==> src/rtl/mdu_pkg.sv <==
// Shared definitions for the iterative multiply/divide unit: op codes, Hi/Lo
// enable codes, FSM encoding and operand width.
package mdu_pkg;

  localparam int MDU_WIDTH = 32;

  typedef enum logic [2:0] {
    OP_MULT  = 3'd0,
    OP_MULTU = 3'd1,
    OP_DIV   = 3'd2,
    OP_DIVU  = 3'd3,
    OP_MADD  = 3'd4,
    OP_MSUB  = 3'd5
  } op_t;

  typedef enum logic [3:0] {
    EN_NONE = 4'd0,
    EN_MULT = 4'd1,
    EN_DIV  = 4'd3,
    EN_MADD = 4'd4,
    EN_MSUB = 4'd5
  } en_t;

  typedef enum logic [1:0] {
    ST_IDLE,
    ST_CALC,
    ST_SIGN,
    ST_WRITE
  } state_t;

  function automatic logic op_valid(input logic [2:0] op);
    return op <= OP_MSUB;
  endfunction

  function automatic logic op_signed(input logic [2:0] op);
    return op inside {OP_MULT, OP_DIV, OP_MADD, OP_MSUB};
  endfunction

  function automatic logic op_is_div(input logic [2:0] op);
    return op inside {OP_DIV, OP_DIVU};
  endfunction

  function automatic en_t op_enable(input logic [2:0] op);
    case (op)
      OP_MULT, OP_MULTU: return EN_MULT;
      OP_DIV, OP_DIVU:   return EN_DIV;
      OP_MADD:           return EN_MADD;
      OP_MSUB:           return EN_MSUB;
      default:           return EN_NONE;
    endcase
  endfunction

endpackage

==> src/rtl/mult_div_unit_if.sv <==
// Request/result bundle between the EX stage and the multiply/divide unit.
interface mult_div_unit_if import mdu_pkg::*; #(
  parameter int WIDTH = MDU_WIDTH
);
  logic               Start;
  logic [2:0]         Op;
  logic [WIDTH-1:0]   A;
  logic [WIDTH-1:0]   B;
  logic [2*WIDTH-1:0] Product;
  logic [3:0]         enable;
  logic               Busy;
  logic               Done;

  modport master (
    output Start, Op, A, B,
    input  Product, enable, Busy, Done
  );

  modport slave (
    input  Start, Op, A, B,
    output Product, enable, Busy, Done
  );
endinterface

==> src/rtl/mdu_step.sv <==
// One combinational iteration: shift-add for multiply, restoring
// shift-subtract for divide, on a {hi,lo} double-width accumulator.
module mdu_step import mdu_pkg::*; #(
  parameter int WIDTH = MDU_WIDTH
) (
  input  logic               is_div,
  input  logic [2*WIDTH-1:0] acc,
  input  logic [WIDTH-1:0]   operand,
  output logic [2*WIDTH-1:0] acc_next,
  output logic               q_bit
);

  logic [WIDTH:0] sum;
  logic [WIDTH:0] trial;

  always_comb begin
    sum   = {1'b0, acc[2*WIDTH-1:WIDTH]} + (acc[0] ? {1'b0, operand} : '0);
    // Shifted remainder can reach WIDTH+1 bits, so the trial keeps the bit
    // about to leave the top of the accumulator.
    trial = acc[2*WIDTH-1:WIDTH-1] - {1'b0, operand};
    q_bit = ~trial[WIDTH];
    if (is_div)
      acc_next = {(q_bit ? trial[WIDTH-1:0] : acc[2*WIDTH-2:WIDTH-1]),
                  acc[WIDTH-2:0], q_bit};
    else
      acc_next = {sum, acc[WIDTH-1:1]};
  end

endmodule

==> src/rtl/mult_div_unit.sv <==
// Iterative multiply/divide engine producing the {Hi,Lo} Product and a
// one-cycle Hi/Lo write command per accepted operation.
module mult_div_unit import mdu_pkg::*; #(
  parameter int WIDTH = MDU_WIDTH
) (
  input logic            Clk,
  input logic            Reset,
  mult_div_unit_if.slave bus
);

  localparam int CNT_W = $clog2(WIDTH);

  state_t             state;
  logic [CNT_W-1:0]   count;
  logic [2:0]         op_r;
  logic               s_a;
  logic               s_b;
  logic               b_zero;
  logic [WIDTH-1:0]   a_raw;
  logic [WIDTH-1:0]   opnd;
  logic [2*WIDTH-1:0] acc;
  logic [2*WIDTH-1:0] acc_next;
  logic [2*WIDTH-1:0] result;
  logic [WIDTH-1:0]   quo;
  logic [WIDTH-1:0]   rem;
  logic               q_bit;
  logic               is_div;
  logic               div_in;
  logic               neg_a;
  logic               neg_b;

  function automatic logic [WIDTH-1:0] mag(input logic signed [WIDTH-1:0] v,
                                           input logic neg);
    return neg ? -v : v;
  endfunction

  assign is_div = op_is_div(op_r);
  assign div_in = op_is_div(bus.Op);
  assign neg_a  = op_signed(bus.Op) & bus.A[WIDTH-1];
  assign neg_b  = op_signed(bus.Op) & bus.B[WIDTH-1];
  assign quo    = acc[WIDTH-1:0];
  assign rem    = acc[2*WIDTH-1:WIDTH];

  mdu_step #(.WIDTH(WIDTH)) u_step (
    .is_div   (is_div),
    .acc      (acc),
    .operand  (opnd),
    .acc_next (acc_next),
    .q_bit    (q_bit)
  );

  // Sign fixup of the magnitude result; divide-by-zero bypasses it entirely.
  always_comb begin
    result = acc;
    if (is_div) begin
      if (b_zero)
        result = {a_raw, {WIDTH{1'b1}}};
      else
        result = {(s_a ? -rem : rem), ((s_a ^ s_b) ? -quo : quo)};
    end else if (s_a ^ s_b) begin
      result = -acc;
    end
  end

  always_ff @(posedge Clk) begin
    if (Reset) begin
      state       <= ST_IDLE;
      count       <= '0;
      bus.Product <= '0;
      bus.enable  <= EN_NONE;
      bus.Busy    <= 1'b0;
      bus.Done    <= 1'b0;
    end else begin
      case (state)
        ST_IDLE: begin
          if (bus.Start && op_valid(bus.Op)) begin
            op_r     <= bus.Op;
            s_a      <= neg_a;
            s_b      <= neg_b;
            b_zero   <= (bus.B == '0);
            a_raw    <= bus.A;
            opnd     <= div_in ? mag(bus.B, neg_b) : mag(bus.A, neg_a);
            acc      <= {{WIDTH{1'b0}},
                         (div_in ? mag(bus.A, neg_a) : mag(bus.B, neg_b))};
            count    <= '0;
            bus.Busy <= 1'b1;
            state    <= ST_CALC;
          end
        end
        ST_CALC: begin
          acc   <= is_div ? {acc_next[2*WIDTH-1:1], q_bit} : acc_next;
          count <= count + 1'b1;
          if (count == CNT_W'(WIDTH - 1))
            state <= ST_SIGN;
        end
        ST_SIGN: begin
          bus.Product <= result;
          bus.enable  <= op_enable(op_r);
          bus.Done    <= 1'b1;
          state       <= ST_WRITE;
        end
        ST_WRITE: begin
          bus.enable <= EN_NONE;
          bus.Done   <= 1'b0;
          bus.Busy   <= 1'b0;
          state      <= ST_IDLE;
        end
        default: state <= ST_IDLE;
      endcase
    end
  end

endmodule

==> src/flat_wrapper.sv <==
// flat-port wrapper written by rule: the top's interface ports become plain ports
module mult_div_unit_flat import mdu_pkg::*;
#(
  parameter int WIDTH = MDU_WIDTH
)
  (Clk, Reset, bus_Start, bus_Op, bus_A, bus_B, bus_Product, bus_enable, bus_Busy, bus_Done);
  mult_div_unit_if #(.WIDTH(WIDTH)) bus_i ();
  input logic Clk;
  input logic Reset;
  input wire logic [$bits(bus_i.Start)-1:0] bus_Start;
  input wire logic [$bits(bus_i.Op)-1:0] bus_Op;
  input wire logic [$bits(bus_i.A)-1:0] bus_A;
  input wire logic [$bits(bus_i.B)-1:0] bus_B;
  output wire logic [$bits(bus_i.Product)-1:0] bus_Product;
  output wire logic [$bits(bus_i.enable)-1:0] bus_enable;
  output wire logic [$bits(bus_i.Busy)-1:0] bus_Busy;
  output wire logic [$bits(bus_i.Done)-1:0] bus_Done;
  assign bus_i.Start = bus_Start;
  assign bus_i.Op = bus_Op;
  assign bus_i.A = bus_A;
  assign bus_i.B = bus_B;
  assign bus_Product = bus_i.Product;
  assign bus_enable = bus_i.enable;
  assign bus_Busy = bus_i.Busy;
  assign bus_Done = bus_i.Done;
  mult_div_unit #(.WIDTH(WIDTH)) u_core (.Clk(Clk), .Reset(Reset), .bus(bus_i));
endmodule
==> config.mk <==
export PLATFORM = asap7
export DESIGN_NAME = mult_div_unit_flat
export DESIGN_NICKNAME = d
export VERILOG_FILES = /design/src/rtl/mdu_pkg.sv /design/src/rtl/mult_div_unit_if.sv /design/src/rtl/mdu_step.sv /design/src/rtl/mult_div_unit.sv /design/src/flat_wrapper.sv
export SDC_FILE = /design/constraint.sdc
export NUM_CORES = 1
export LEC_CHECK = 0
export BUFFER_PORTS_ARGS = -buffer_cell BUFx2_ASAP7_75t_R
export CAP_MARGIN = 20
export CORE_MARGIN = 1.5
export CORE_UTILIZATION = 63
export CORNER = BC
export CTS_BUF_LIST = BUFx4_ASAP7_75t_R
export DETAILED_ROUTE_END_ITERATION = 7
export PLACE_DENSITY = 0.84
export SYNTH_ARGS = -nofsm -noshare
export SYNTH_HDL_FRONTEND = slang
export SYNTH_SLANG_ARGS = --single-unit
==> constraint.sdc <==
# times in ps, capacitances in fF
create_clock -name Clk -period 595 [get_ports Clk]
set_input_delay 119 -clock Clk [delete_from_list [all_inputs] [get_ports Clk]]
set_output_delay 119 -clock Clk [all_outputs]
set_load 5 [all_outputs]
==> Word level (Yosys, flattened, before mapping) <==
Index checks and enable logic that the tools add are counted.
{ "classes": {"muxes": 25, "n_lt_le_gt_ge": 1, "n_eq_ne": 15, "add_sub_neg": 8, "div": 0, "n_mul": 0, "n_bitwise": 5, "shift": 0, "reduce_logical": 18} }
{ "op_table": {"columns": ["cell", "count"], "rows": [
  ["64-bit two-way mux", 5],
  ["32-bit two-way mux", 8],
  ["32-bit negation", 4],
  ["64-bit case mux with 2 select lines", 1],
  ["64-bit negation", 1],
  ["32-bit by 33-bit adder with 33-bit output", 1],
  ["33-bit by 32-bit subtractor with 33-bit output", 1],
  ["32-bit logical NOT", 1],
  ["3-bit by 2-bit equality test with 1-bit output (second input constant)", 4],
  ["3-bit equality test (second input constant)", 4],
  ["3-bit case mux with 4 select lines", 1],
  ["5-bit case mux with 2 select lines", 1],
  ["2-bit nonzero test", 5],
  ["2-bit case mux with 4 select lines", 1],
  ["4-bit case mux with 2 select lines", 1],
  ["3-bit logical NOT", 2],
  ["2-bit AND reduction", 3],
  ["3-bit AND reduction", 2],
  ["5-bit by 1-bit adder with 5-bit output (second input constant)", 1],
  ["5-bit equality test (second input constant)", 1],
  ["5-bit two-way mux", 1],
  ["2-bit equality test (second input constant)", 2],
  ["2-bit two-way mux", 2],
  ["2-bit by 1-bit != test with 1-bit output (second input constant)", 2],
  ["other kinds (12)", 17]
]} }
{ "totals": {"mem_count": 0, "out_inout_bits": 70, "reg_bits": 211, "mem_bits_ro": 0, "word_cells": 85, "mem_bits_rw": 0, "latch_bits": 0} }

==> Longest topological paths before layout <==
Gate-level depths: netlist of the first run.
{ "depth": {"word_depth": 7, "mapped_depth": 18, "mapped_depth_nobuf": 12} }

==> By module <==
Synthesis of the first run repeated with hierarchy kept, for this count alone.
{ "hier_totals": {"hier_cells": 2753, "hier_area_um2": 317.363} }
{ "by_module_without_submodules": {"columns": ["module", "cells_per_inst", "area_each_um2", "n_inst"], "rows": [
  ["mult_div_unit", 1745, 210.739, 1],
  ["mdu_step", 1008, 106.624, 1]
]} }

==> Least setup slack after synthesis of the first run <==
OpenSTA, ideal clock, no wires.
{ "synth_path": {"kind": "reg2reg", "start": "register u_core.acc[0]", "end": "register u_core.acc[49]", "path_buffers": 6, "stages_incl_launch_ff": 19, "setup_slack_ps": 121.0, "arrival_ps": 463.9, "synth_period_minus_slack_ps": 474.0, "cell_sequence": "DFFHQNx1 BUFx2 BUFx2 BUFx2 BUFx2 BUFx2 BUFx2 OR3x1 FAx1 INVx1 OR4x1 OA21x2 AO32x1 AO22x1 OA21x2 OA222x2 OA222x2 XNOR2x2 AO222x2"} }
{ "synth_between": {"elab_chain_cells": 4} }
{ "synth_lines": {"columns": ["item", "line_no", "rtl"], "rows": [
  ["start, declared", "mult_div_unit.sv:21", "logic [2*WIDTH-1:0] acc;"],
  ["start signal, assigned", "mult_div_unit.sv:83", "acc <= {{WIDTH{1'b0}},"],
  ["start signal, assigned", "mult_div_unit.sv:91", "acc <= is_div ? {acc_next[2*WIDTH-1:1], q_bit} : acc_next;"],
  ["32-bit two-way mux", "mdu_step.sv:17", "sum = {1'b0, acc[2*WIDTH-1:WIDTH]} + (acc[0] ? {1'b0, operand} : '0);"],
  ["32-bit by 33-bit adder with 33-bit output", "mdu_step.sv:17", null],
  ["64-bit two-way mux", "mdu_step.sv:22", "if (is_div)"],
  ["64-bit case mux with 2 select lines", "mult_div_unit.sv:74", "case (state)"]
]} }
No other way between the ends.
A chain may end at the register's enable or synchronous reset.

==> Worst setup path in the final report of the first run <==
{ "layout_path": {"start": "register u_core.acc[0]", "end": "register u_core.acc[63]"} }
The elaborated chain is that of the path after synthesis.

==> impl_metrics.py, run 1 <==
metrics = {
    "worst_setup_path": {
        "cp_max_fo": 111,
        "timing.rr.start": "u_core.acc[0]",
        "cp_top_family": "compound AO/OA/AOI/OAI gates",
        "setup.worst_path.class": "flop to flop",
        "slowest_delay_ps": 57,
        "r2r_slack_ps": 134,
        "crit_chain": "BUFx6f -> OA21x2 -> OR4x1 -> OA31x2 -> OA211x2 -> AOI21x1 -> OA211x2 -> AO221x1 -> AO221x1 -> AO32x1 -> AO221x1",
        "arrival_ps": 524,
        "critPathLaunchType": "flop",
        "cp-startpoint": "u_core.acc[0]",
        "reg2reg_depth": 11,
        "cp.depth": 11,
        "worst-path-buf-inv": 1,
        "cp_slowest_cell": "DFFHQNx2",
        "end_kind": "flop",
        "cp_data_required_time_ps": 659,
        "crit_end": "u_core.acc[63]",
        "r2r_end": "u_core.acc[63]",
        "crit_path_frequent_cell": "AO221x1",
    },
    "power": {
        "power_uw": 4870,
        "p_leak_uw": 0.209,
        "power_density_nw_per_um2": 16300,
        "irDropWorstVdd_uv": 5350,
    },
    "clock_network": {
        "cts_tree": "done",
        "holdBufCountCts": 0,
        "clockRootBuffer": "BUFx4",
        "postCtsSetupBuffers": 0,
        "clock_latency_ps": 74,
        "clk_path_buf_depth": 3,
        "ctsResizeCount": 0,
        "cts_buffers": 39,
        "clk_pin_slew_ps": 14,
        "clock_sinks": 210,
        "htreeDepth": 2,
    },
    "timing": {
        "maxSlewHeadroom_pct": -19.1,
        "fin_setup_tns_ps": 0,
        "rsz0062_at_grt": "no",
        "maxSlewViolCount": 46,
        "finalWorstSetupSlack_ps": 134,
        "setup_violations": 0,
        "fin_skew_ps": 5.61,
        "worst_pin_slew_ps": 381,
        "period_minus_slack_ps": 461,
        "fin_crit_sh_pct": 77.4,
        "hold_viol_final": 0,
        "fmaxAchievable_mhz": 2170,
    },
    "synthesis": {
        "ys_seq_elements": 210,
        "synth.area.top_cells": "DFFHQNx1, XNOR2x2, AO21x1",
        "yosysUniqueCellTypes": 43,
        "synth.cell_area_um2": 291,
        "synth_nets": 2556,
        "synth_top_area_share_pct": 21.0,
        "ys_async_sr_fraction_pct": 0,
        "synth.most_common_cell": "AO21x1",
        "synth_top_cell_by_area": "DFFHQNx1",
        "syn_avg_cell_area_um2": 0.117,
        "yosys-top-cells-count": "AO21x1, XNOR2x2, BUFx2, INVx1, DFFHQNx1",
        "synth_warnings": 1,
        "synth-main-ff-cell": "DFFHQNx1",
        "synthCells": 2484,
        "ys_seq_area_share_pct": 21.0,
    },
    "layout": {
        "final_util_pct": 65.2,
        "antenna_cells": 0,
        "area_growth_pct": 2.41,
        "fillers": 2330,
        "drive_above_1_share_pct": 43.2,
        "finalNetCount": 2535,
    },
    "min_path": {
        "hp-class": "flop to flop",
    },
    "drt": {
        "vias": 23700,
        "antenna_left": 0,
        "drc_errors": 0,
        "vias_per_cell": 8.93,
        "drt_wl_total_um": 7460,
        "drtIter0Drc": 686,
        "wire_per_inst_um": 2.81,
        "first_pass_iters": 4,
    },
    "global_route": {
        "globalRouteOverflowTotal": 0,
        "grt_first_pass_wirelength_um": 11100,
        "grt_pass1_vias": 20600,
        "grt_usage_pct": 14.4,
        "grt_max_degree": 112,
    },
    "place": {
        "post-place-ws_ps": 143,
        "io_buffers": 138,
        "hpwl_um": 5560,
        "place.gp.congestion": 0.629,
    },
    "floorplan": {
        "die-area_um2": 600,
        "core-area_um2": 457,
        "fp.dieW_um": 24.5,
        "fp-row-count": 79,
        "die_h_um": 24.5,
        "start_util_pct": 63.7,
        "ios": 140,
    },
    "run": {
        "cap_viol_max_count": 0,
    },
    "status": {
        "status": "finished, violations left",
        "violations": "slew limit",
    },
}
## logic make-up after synthesis
logic type | after synthesis | synth area share, %
other | 1 | 0.0150
xor gates and xnor gates | 293 | 16.2
buffers and inverters | 428 | 8.63
DFF | 210 | 21.0
AOI/OAI and AO/OA | 759 | 28.8
adders and majority gates | 34 | 1.58
and+or+nand+nor | 759 | 23.8
## flip-flops by register name, summed over array words and instances (netlist names)
| name | flops |
|---|---|
| u_core.acc | 64 |
| u_core.op_r | 3 |
| u_core.opnd | 32 |
| u_core.count | 5 |
| u_core.s_a | 1 |
| u_core.state | 2 |
| u_core.bus.enable | 3 |
| u_core.a_raw | 32 |
| u_core.b_zero | 1 |
| u_core.bus.Done | 1 |
| u_core.bus.Product | 64 |
| u_core.bus.Busy | 1 |
| u_core.s_b | 1 |
## cells in the final DEF (no fill, tap or decap), types with 55 or more instances in the layout
cell,instances
DFFHQNx1,209
AO21x1,287
OR3x1,81
AND3x1,98
OA211x2,89
NAND2x1,124
INVx1,211
OA21x2,152
NOR2x1,94
OR2x2,77
AND2x2,161
BUFx4,55
XNOR2x2,269
AO221x1,69
BUFx2,138
## how the worst min path moves through the flow
stage / endpoint / cells past startpoint / slack [ps] / from
floorplan: u_core.bus.Product[50] / 1 / 39 / u_core.bus.Product[50]
global placement: u_core.bus.Product[50] / 1 / 40 / u_core.bus.Product[50]
detailed placement: u_core.bus.Product[53] / 1 / 41 / u_core.bus.Product[53]
CTS: u_core.bus.Product[53] / 1 / 41 / u_core.bus.Product[53]
global route: u_core.bus.Product[50] / 1 / 44 / u_core.bus.Product[50]
finish: u_core.bus.Product[53] / 1 / 42 / u_core.bus.Product[53]
## layer usage
layer  GRT usage [%]  part of all wire, %  wire, µm  vias to the layer above
M7                 0                    0         0                        -
M6                 0                 0.23        17                        2
M5              3.55                  3.6       268                        8
M4              3.57                   14      1020                      275
M3              30.0                   49      3680                     2055
M2              32.8                   33      2470                    12700
M1                 -                    -         -                     8635
## final cells by class
cell class	instances	area, µm²	share of cell area, %
multi-input cells	1845	205	68.7
flip-flops and latches	210	61.3	20.5
repair buffers	155	11.7	3.91
tie cells	1	0.0437	0.0147
clock buffers	55	5.61	1.88
clock inverters	16	0.962	0.323
well taps	158	4.61	1.55
inverters	211	9.23	3.10
## metrics by stage
stage	instance area [µm²]	hold WS, ps	std cells
finish	298	41.5	2651
global route	298	43.9	2651
CTS	298	41.4	2651
detailed placement	292	41.0	2580
global placement	292	40.5	2580
floorplan	291	39.0	2484
## power by group
group	internal (µW)	switching (µW)	leakage (µW)
logic	1830	1360	0.171
registers	812	413	0.0331
clock network	226	223	0.00474
Note: power is estimated with default switching activity, not from simulation.
==> run 2: changes to the inputs <==
CORE_UTILIZATION = 57   (was 63)
PLACE_DENSITY = 0.8   (was 0.84)
clock period = 390 ps   (was 595 ps; I/O delays follow)
==> run 2 against run 1 <==
Compared with the run above:
- the run now ends clean
- largest cell class unchanged
- first-iteration DRC count up 0.15%
- power up 55%
- register-to-register slack worse by 120 ps
- critical path depth unchanged
- maximum frequency up 22%
- final area up 2.9%
- global-route usage down 0.79 points
- die area up 9.2%
- sequential power up 30%
- final cell count up 3.7%
- clock power up 47%
- flip-flop and latch count unchanged
- critical path type unchanged
==> impl_metrics.py, run 2 (synthesis gave the netlist of run 1 again) <==
metrics = {
    "status": {
        "status": "finished, final reports clean",
    },
    "global_route": {
        "grt_pass1_vias": 21100,
        "globalRouteOverflowTotal": 0,
        "grt_max_degree": 46,
        "grt_first_pass_wirelength_um": 11500,
        "grt_usage_pct": 13.6,
    },
    "clock_network": {
        "clock_latency_ps": 75,
        "clock_sinks": 210,
        "ctsResizeCount": 0,
        "cts_tree": "done",
        "clk_path_buf_depth": 3,
        "htreeDepth": 2,
        "clk_pin_slew_ps": 14,
        "clockRootBuffer": "BUFx4",
        "holdBufCountCts": 0,
        "cts_buffers": 40,
        "postCtsSetupBuffers": 0,
    },
    "drt": {
        "wire_per_inst_um": 2.77,
        "vias_per_cell": 8.73,
        "drtIter0Drc": 687,
        "drt_wl_total_um": 7630,
        "antenna_left": 0,
        "first_pass_iters": 4,
        "drc_errors": 0,
        "m3_length_um": 3750,
        "vias": 24000,
        "dr_wl_m4_um": 1070,
        "drt-m2-wl_um": 2560,
    },
    "timing": {
        "fin_skew_ps": 6.49,
        "hold_viol_final": 0,
        "fmaxAchievable_mhz": 2660,
        "fin_crit_sh_pct": 96.4,
        "maxSlewViolCount": 0,
        "fin_setup_tns_ps": 0,
        "worst_pin_slew_ps": 129,
        "period_minus_slack_ps": 376,
        "setup_violations": 0,
        "maxSlewHeadroom_pct": 59.5,
        "rsz0062_at_grt": "no",
        "holdWs_ps": 20.5,
        "finalWorstSetupSlack_ps": 13.9,
    },
    "place": {
        "io_buffers": 138,
        "place.gp.congestion": 0.643,
        "hpwl_um": 5890,
        "place_area_um2": 301,
        "post-place-ws_ps": -0.291,
    },
    "worst_setup_path": {
        "end_kind": "flop",
        "setup.worst_path.class": "flop to flop",
        "critPathLaunchType": "flop",
        "cp_max_fo": 39,
        "slowest_delay_ps": 55,
        "timing.rr.start": "u_core.acc[0]",
        "cp_slowest_cell": "DFFHQNx2",
        "cp_data_required_time_ps": 462,
        "worst-path-buf-inv": 2,
        "arrival_ps": 448,
        "cp_top_family": "simple AND/OR/NAND/NOR gates",
        "cp-startpoint": "u_core.acc[0]",
        "crit_chain": "BUFx6f -> BUFx6f -> OR5x1 -> AND3x1 -> OR4x1 -> OR4x1 -> AND2x2 -> OA21x2 -> OA21x2 -> XNOR2x2 -> AO222x2",
    },
    "floorplan": {
        "core-area_um2": 506,
        "die_h_um": 25.6,
        "ios": 140,
        "die-area_um2": 655,
        "fp.dieW_um": 25.6,
        "fp-row-count": 83,
        "start_util_pct": 57.6,
    },
    "layout": {
        "final_util_pct": 60.6,
        "fillers": 2649,
        "antenna_cells": 0,
        "top_regs": "u_core.acc (64), u_core.bus.Product (64)",
        "area_growth_pct": 5.36,
        "finalInstanceArea_um2": 307,
        "finalNetCount": 2632,
        "layout_common_cells": "AO21x1, XNOR2x2, INVx1, DFFHQNx1, AND2x2",
        "drive_above_1_share_pct": 45.2,
        "final_common_cell": "AO21x1",
    },
    "power": {
        "switchingPower_uw": 3070,
        "p_leak_uw": 0.218,
        "seqPwrFrac_pct": 21.1,
        "comb_power_share_pct": 70.1,
        "clkPwrFrac_pct": 8.8,
        "irDropWorstVdd_uv": 6870,
        "power_density_nw_per_um2": 24500,
        "intPower_uw": 4460,
        "netSwitchingFraction_pct": 40.8,
    },
    "min_path": {
        "min_from": "bus_A[13]",
        "hp-class": "input pin to flop",
    },
    "run": {
        "cap_viol_max_count": 0,
    },
}
[run 2: cell count changes in the layout (fill, tap and decap cells not counted)]
cell	change
INVx4	+1
AO22x1	-1
BUFx6f	+7
BUFx4	-3
INVx2	-3
INVx3	-1
AO22x2	+1
BUFx3	+89
[run 2: power by group through the flow]
stage                     combinational (µW)  clock, µW  sequential (µW)
after detailed placement                5200          0             1610
final                                   5280        661             1590
after global routing                    5420        689             1610
after floorplan                         4810          0             1440
after global placement                  5160          0             1610
after CTS                               5220        655             1590
[run 2: path summary, 6_finish.rpt]
check	depth (start not counted)	slack (ps)	endpoint
hold / removal	2	21	u_core.a_raw[13]
hold reg to reg	1	42	u_core.bus.Product[53]
setup / recovery	11	14	u_core.acc[60]
setup reg to reg	11	14	u_core.acc[60]
[run 2: metrics by stage]
| step | power, µW | cells |
|---|---|---|
| global route | 7710 | 2749 |
| finish | 7530 | 2749 |
| CTS | 7460 | 2749 |
| global placement | 6760 | 2684 |
| detailed placement | 6820 | 2684 |
| floorplan | 6250 | 2484 |
[run 2: per-layer routing]
layer	GRT usage (%)	part of all wire (%)
M3	28.2	49
M6	0	0.039
M2	31.5	34
M5	3.18	3.2
M7	0.0689	0.052
M4	3.02	14
[run 2: final cells by class]
| cell class | count | area (µm²) | share of cell area [%] |
|---|---|---|---|
| Clock buffer | 52 | 5.31 | 1.73 |
| Clock inverter | 13 | 0.802 | 0.261 |
| Inverter | 211 | 9.23 | 3.01 |
| Multi-Input combinational cell | 1845 | 205 | 66.8 |
| Sequential cell | 210 | 61.3 | 20.0 |
| Tap cell | 166 | 4.84 | 1.58 |
| Tie cell | 1 | 0.0437 | 0.0143 |
| Timing Repair Buffer | 251 | 20.5 | 6.67 |
[run 2: worst reg2reg max path, stage by stage (launching register included)]
cell and delay, ps:
DFFHQNx2 55, BUFx6f 25, BUFx6f 43, OR5x1 57, AND3x1 18, OR4x1 34
OR4x1 31, AND2x2 22, OA21x2 24, OA21x2 19, XNOR2x2 18, AO222x2 29
==> run 3: changes to the inputs <==
SETUP_SLACK_MARGIN = 15.0   (was unset)
==> run 3 against run 2 <==
Compared with the run above:
- first-iteration DRC count unchanged
- non-clock buffer count decreased by 4
- utilization decreased by 0.23 points
- clock skew decreased by 0.63 ps
- count of clock-buffer cells in the layout decreased by 5
- register-to-register slack improved by 12 ps
- largest cell class unchanged
- critical path type unchanged
- die area unchanged
- largest power group unchanged
==> impl_metrics.py, run 3 (synthesis gave the netlist of run 1 again) <==
metrics = {
    "status": {
        "status": "finished, final reports clean",
    },
    "clock_network": {
        "holdBufCountCts": 0,
        "clockRootBuffer": "BUFx4",
        "ctsResizeCount": 0,
        "clock_sinks": 210,
        "clk_path_buf_depth": 3,
        "clk_pin_slew_ps": 15,
        "cts_buffers": 38,
        "cts_tree": "done",
        "postCtsSetupBuffers": 0,
        "clock_latency_ps": 73,
        "htreeDepth": 2,
    },
    "floorplan": {
        "die-area_um2": 655,
        "fp-row-count": 83,
        "start_util_pct": 57.6,
        "die_h_um": 25.6,
        "core-area_um2": 506,
        "fp.dieW_um": 25.6,
        "ios": 140,
    },
    "global_route": {
        "grt_first_pass_wirelength_um": 11300,
        "grt_pass1_vias": 20900,
        "globalRouteOverflowTotal": 0,
        "grt_usage_pct": 13.4,
        "grt_max_degree": 50,
    },
    "worst_setup_path": {
        "crit_chain": "INVx1 -> FAx1 -> MAJx2 -> OA211x2 -> OA211x2 -> OR3x2 -> NAND3x1 -> AO211x2 -> BUFx3 -> AND5x1 -> OA21x2 -> AO221x1",
        "cp_data_required_time_ps": 453,
        "slowest_delay_ps": 48,
        "cp_slowest_cell": "DFFHQNx1",
        "critPathLaunchType": "flop",
        "cp_max_fo": 19,
        "setup.worst_path.class": "flop to flop",
        "crit_path_frequent_cell": "OA211x2",
        "arrival_ps": 427,
        "end_kind": "flop",
    },
    "power": {
        "irDropWorstVdd_uv": 6730,
        "power_density_nw_per_um2": 24400,
        "p_leak_uw": 0.217,
        "power_uw": 7470,
    },
    "layout": {
        "final_util_pct": 60.4,
        "top_regs": "u_core.acc (64), u_core.bus.Product (64)",
        "fillers": 2558,
        "finalNetCount": 2626,
        "final_common_cell": "AO21x1",
        "drive_above_1_share_pct": 45.0,
        "layout_common_cells": "AO21x1, XNOR2x2, INVx1, DFFHQNx1, AND2x2",
        "area_growth_pct": 4.96,
        "antenna_cells": 0,
    },
    "drt": {
        "vias_per_cell": 8.71,
        "drc_errors": 0,
        "drt_wl_total_um": 7510,
        "drtIter0Drc": 687,
        "first_pass_iters": 5,
        "wire_per_inst_um": 2.75,
        "vias": 23800,
        "antenna_left": 0,
    },
    "timing": {
        "fin_skew_ps": 5.87,
        "holdWs_ps": 23.7,
        "worst_pin_slew_ps": 139,
        "period_minus_slack_ps": 364,
        "maxSlewHeadroom_pct": 56.7,
        "hold_viol_final": 0,
        "fmaxAchievable_mhz": 2750,
        "maxSlewViolCount": 0,
        "fin_crit_sh_pct": 93.3,
        "rsz0062_at_grt": "no",
        "setup_violations": 0,
    },
    "place": {
        "place.gp.congestion": 0.639,
        "hpwl_um": 5810,
        "io_buffers": 138,
    },
    "run": {
        "cap_viol_max_count": 0,
    },
    "min_path": {
        "hp-class": "input pin to flop",
    },
}
## run 3: changes by cell type in the layout (fill, tap and decap cells not counted)
cell / before / now
BUFx3: 104 / 102
INVx3: 1 / 0
INVx2: 11 / 9
BUFx4: 52 / 47
BUFx6f: 9 / 7
## run 3: per-stage QoR
stage / cell area (µm²) / setup WS [ps] / instances / TNS (ps)
final: 306 / 26.0 / 2737 / 0
after global placement: 300 / 1.39 / 2680 / 0
after global routing: 306 / 18.8 / 2737 / 0
after detailed placement: 300 / -0.557 / 2680 / -0.557
after CTS: 306 / 31.7 / 2737 / 0
after floorplan: 292 / -13.6 / 2484 / -26.4
## run 3: area by class of cell
class / count / area (µm²) / share of cell area, %
sequential: 210 / 61.3 / 20.0
tie: 1 / 0.0437 / 0.0143
clock buffer: 47 / 4.80 / 1.57
timing repair buffer: 247 / 20.0 / 6.55
tap: 166 / 4.84 / 1.58
inverter: 211 / 9.23 / 3.02
clock inverter: 10 / 0.612 / 0.200
multi-input combinational: 1845 / 205 / 67.0
## run 3: worst max-delay path: cells and delay by family (launching register included)
kind | cells | cell delay, ps
AO/OA/AOI/OAI | 5 | 114
adder cells (fa/ha/maj) | 2 | 53
buffers and inverters | 2 | 45
flip-flops | 1 | 48
AND/OR/NAND/NOR | 3 | 85
## run 3: layer usage
layer	global-route usage, %	vias to the layer above	wire [µm]
M7	0.0172	-	0
M5	3.10	2	249
M1	-	8800	-
M6	0.00946	0	0
M3	27.7	1975	3670
M4	3.45	222	1080
M2	30.5	12800	2520
## run 3: power breakdown
part | switching, µW | total [µW] | internal (µW)
Sequential | 353 | 1590 | 1240
Clock | 320 | 612 | 293
Combinational | 2380 | 5270 | 2890
Total | 3050 | 7470 | 4420
## run 3: path summary, 6_finish.rpt
path	startpoint	to	slack [ps]	cells after the start
min reg2reg	u_core.bus.Product[50]	u_core.bus.Product[50]	42	1
min	bus_A[28]	u_core.a_raw[28]	24	2
max	u_core.opnd[1]	u_core.acc[57]	26	12
max reg2reg	u_core.opnd[1]	u_core.acc[57]	26	12
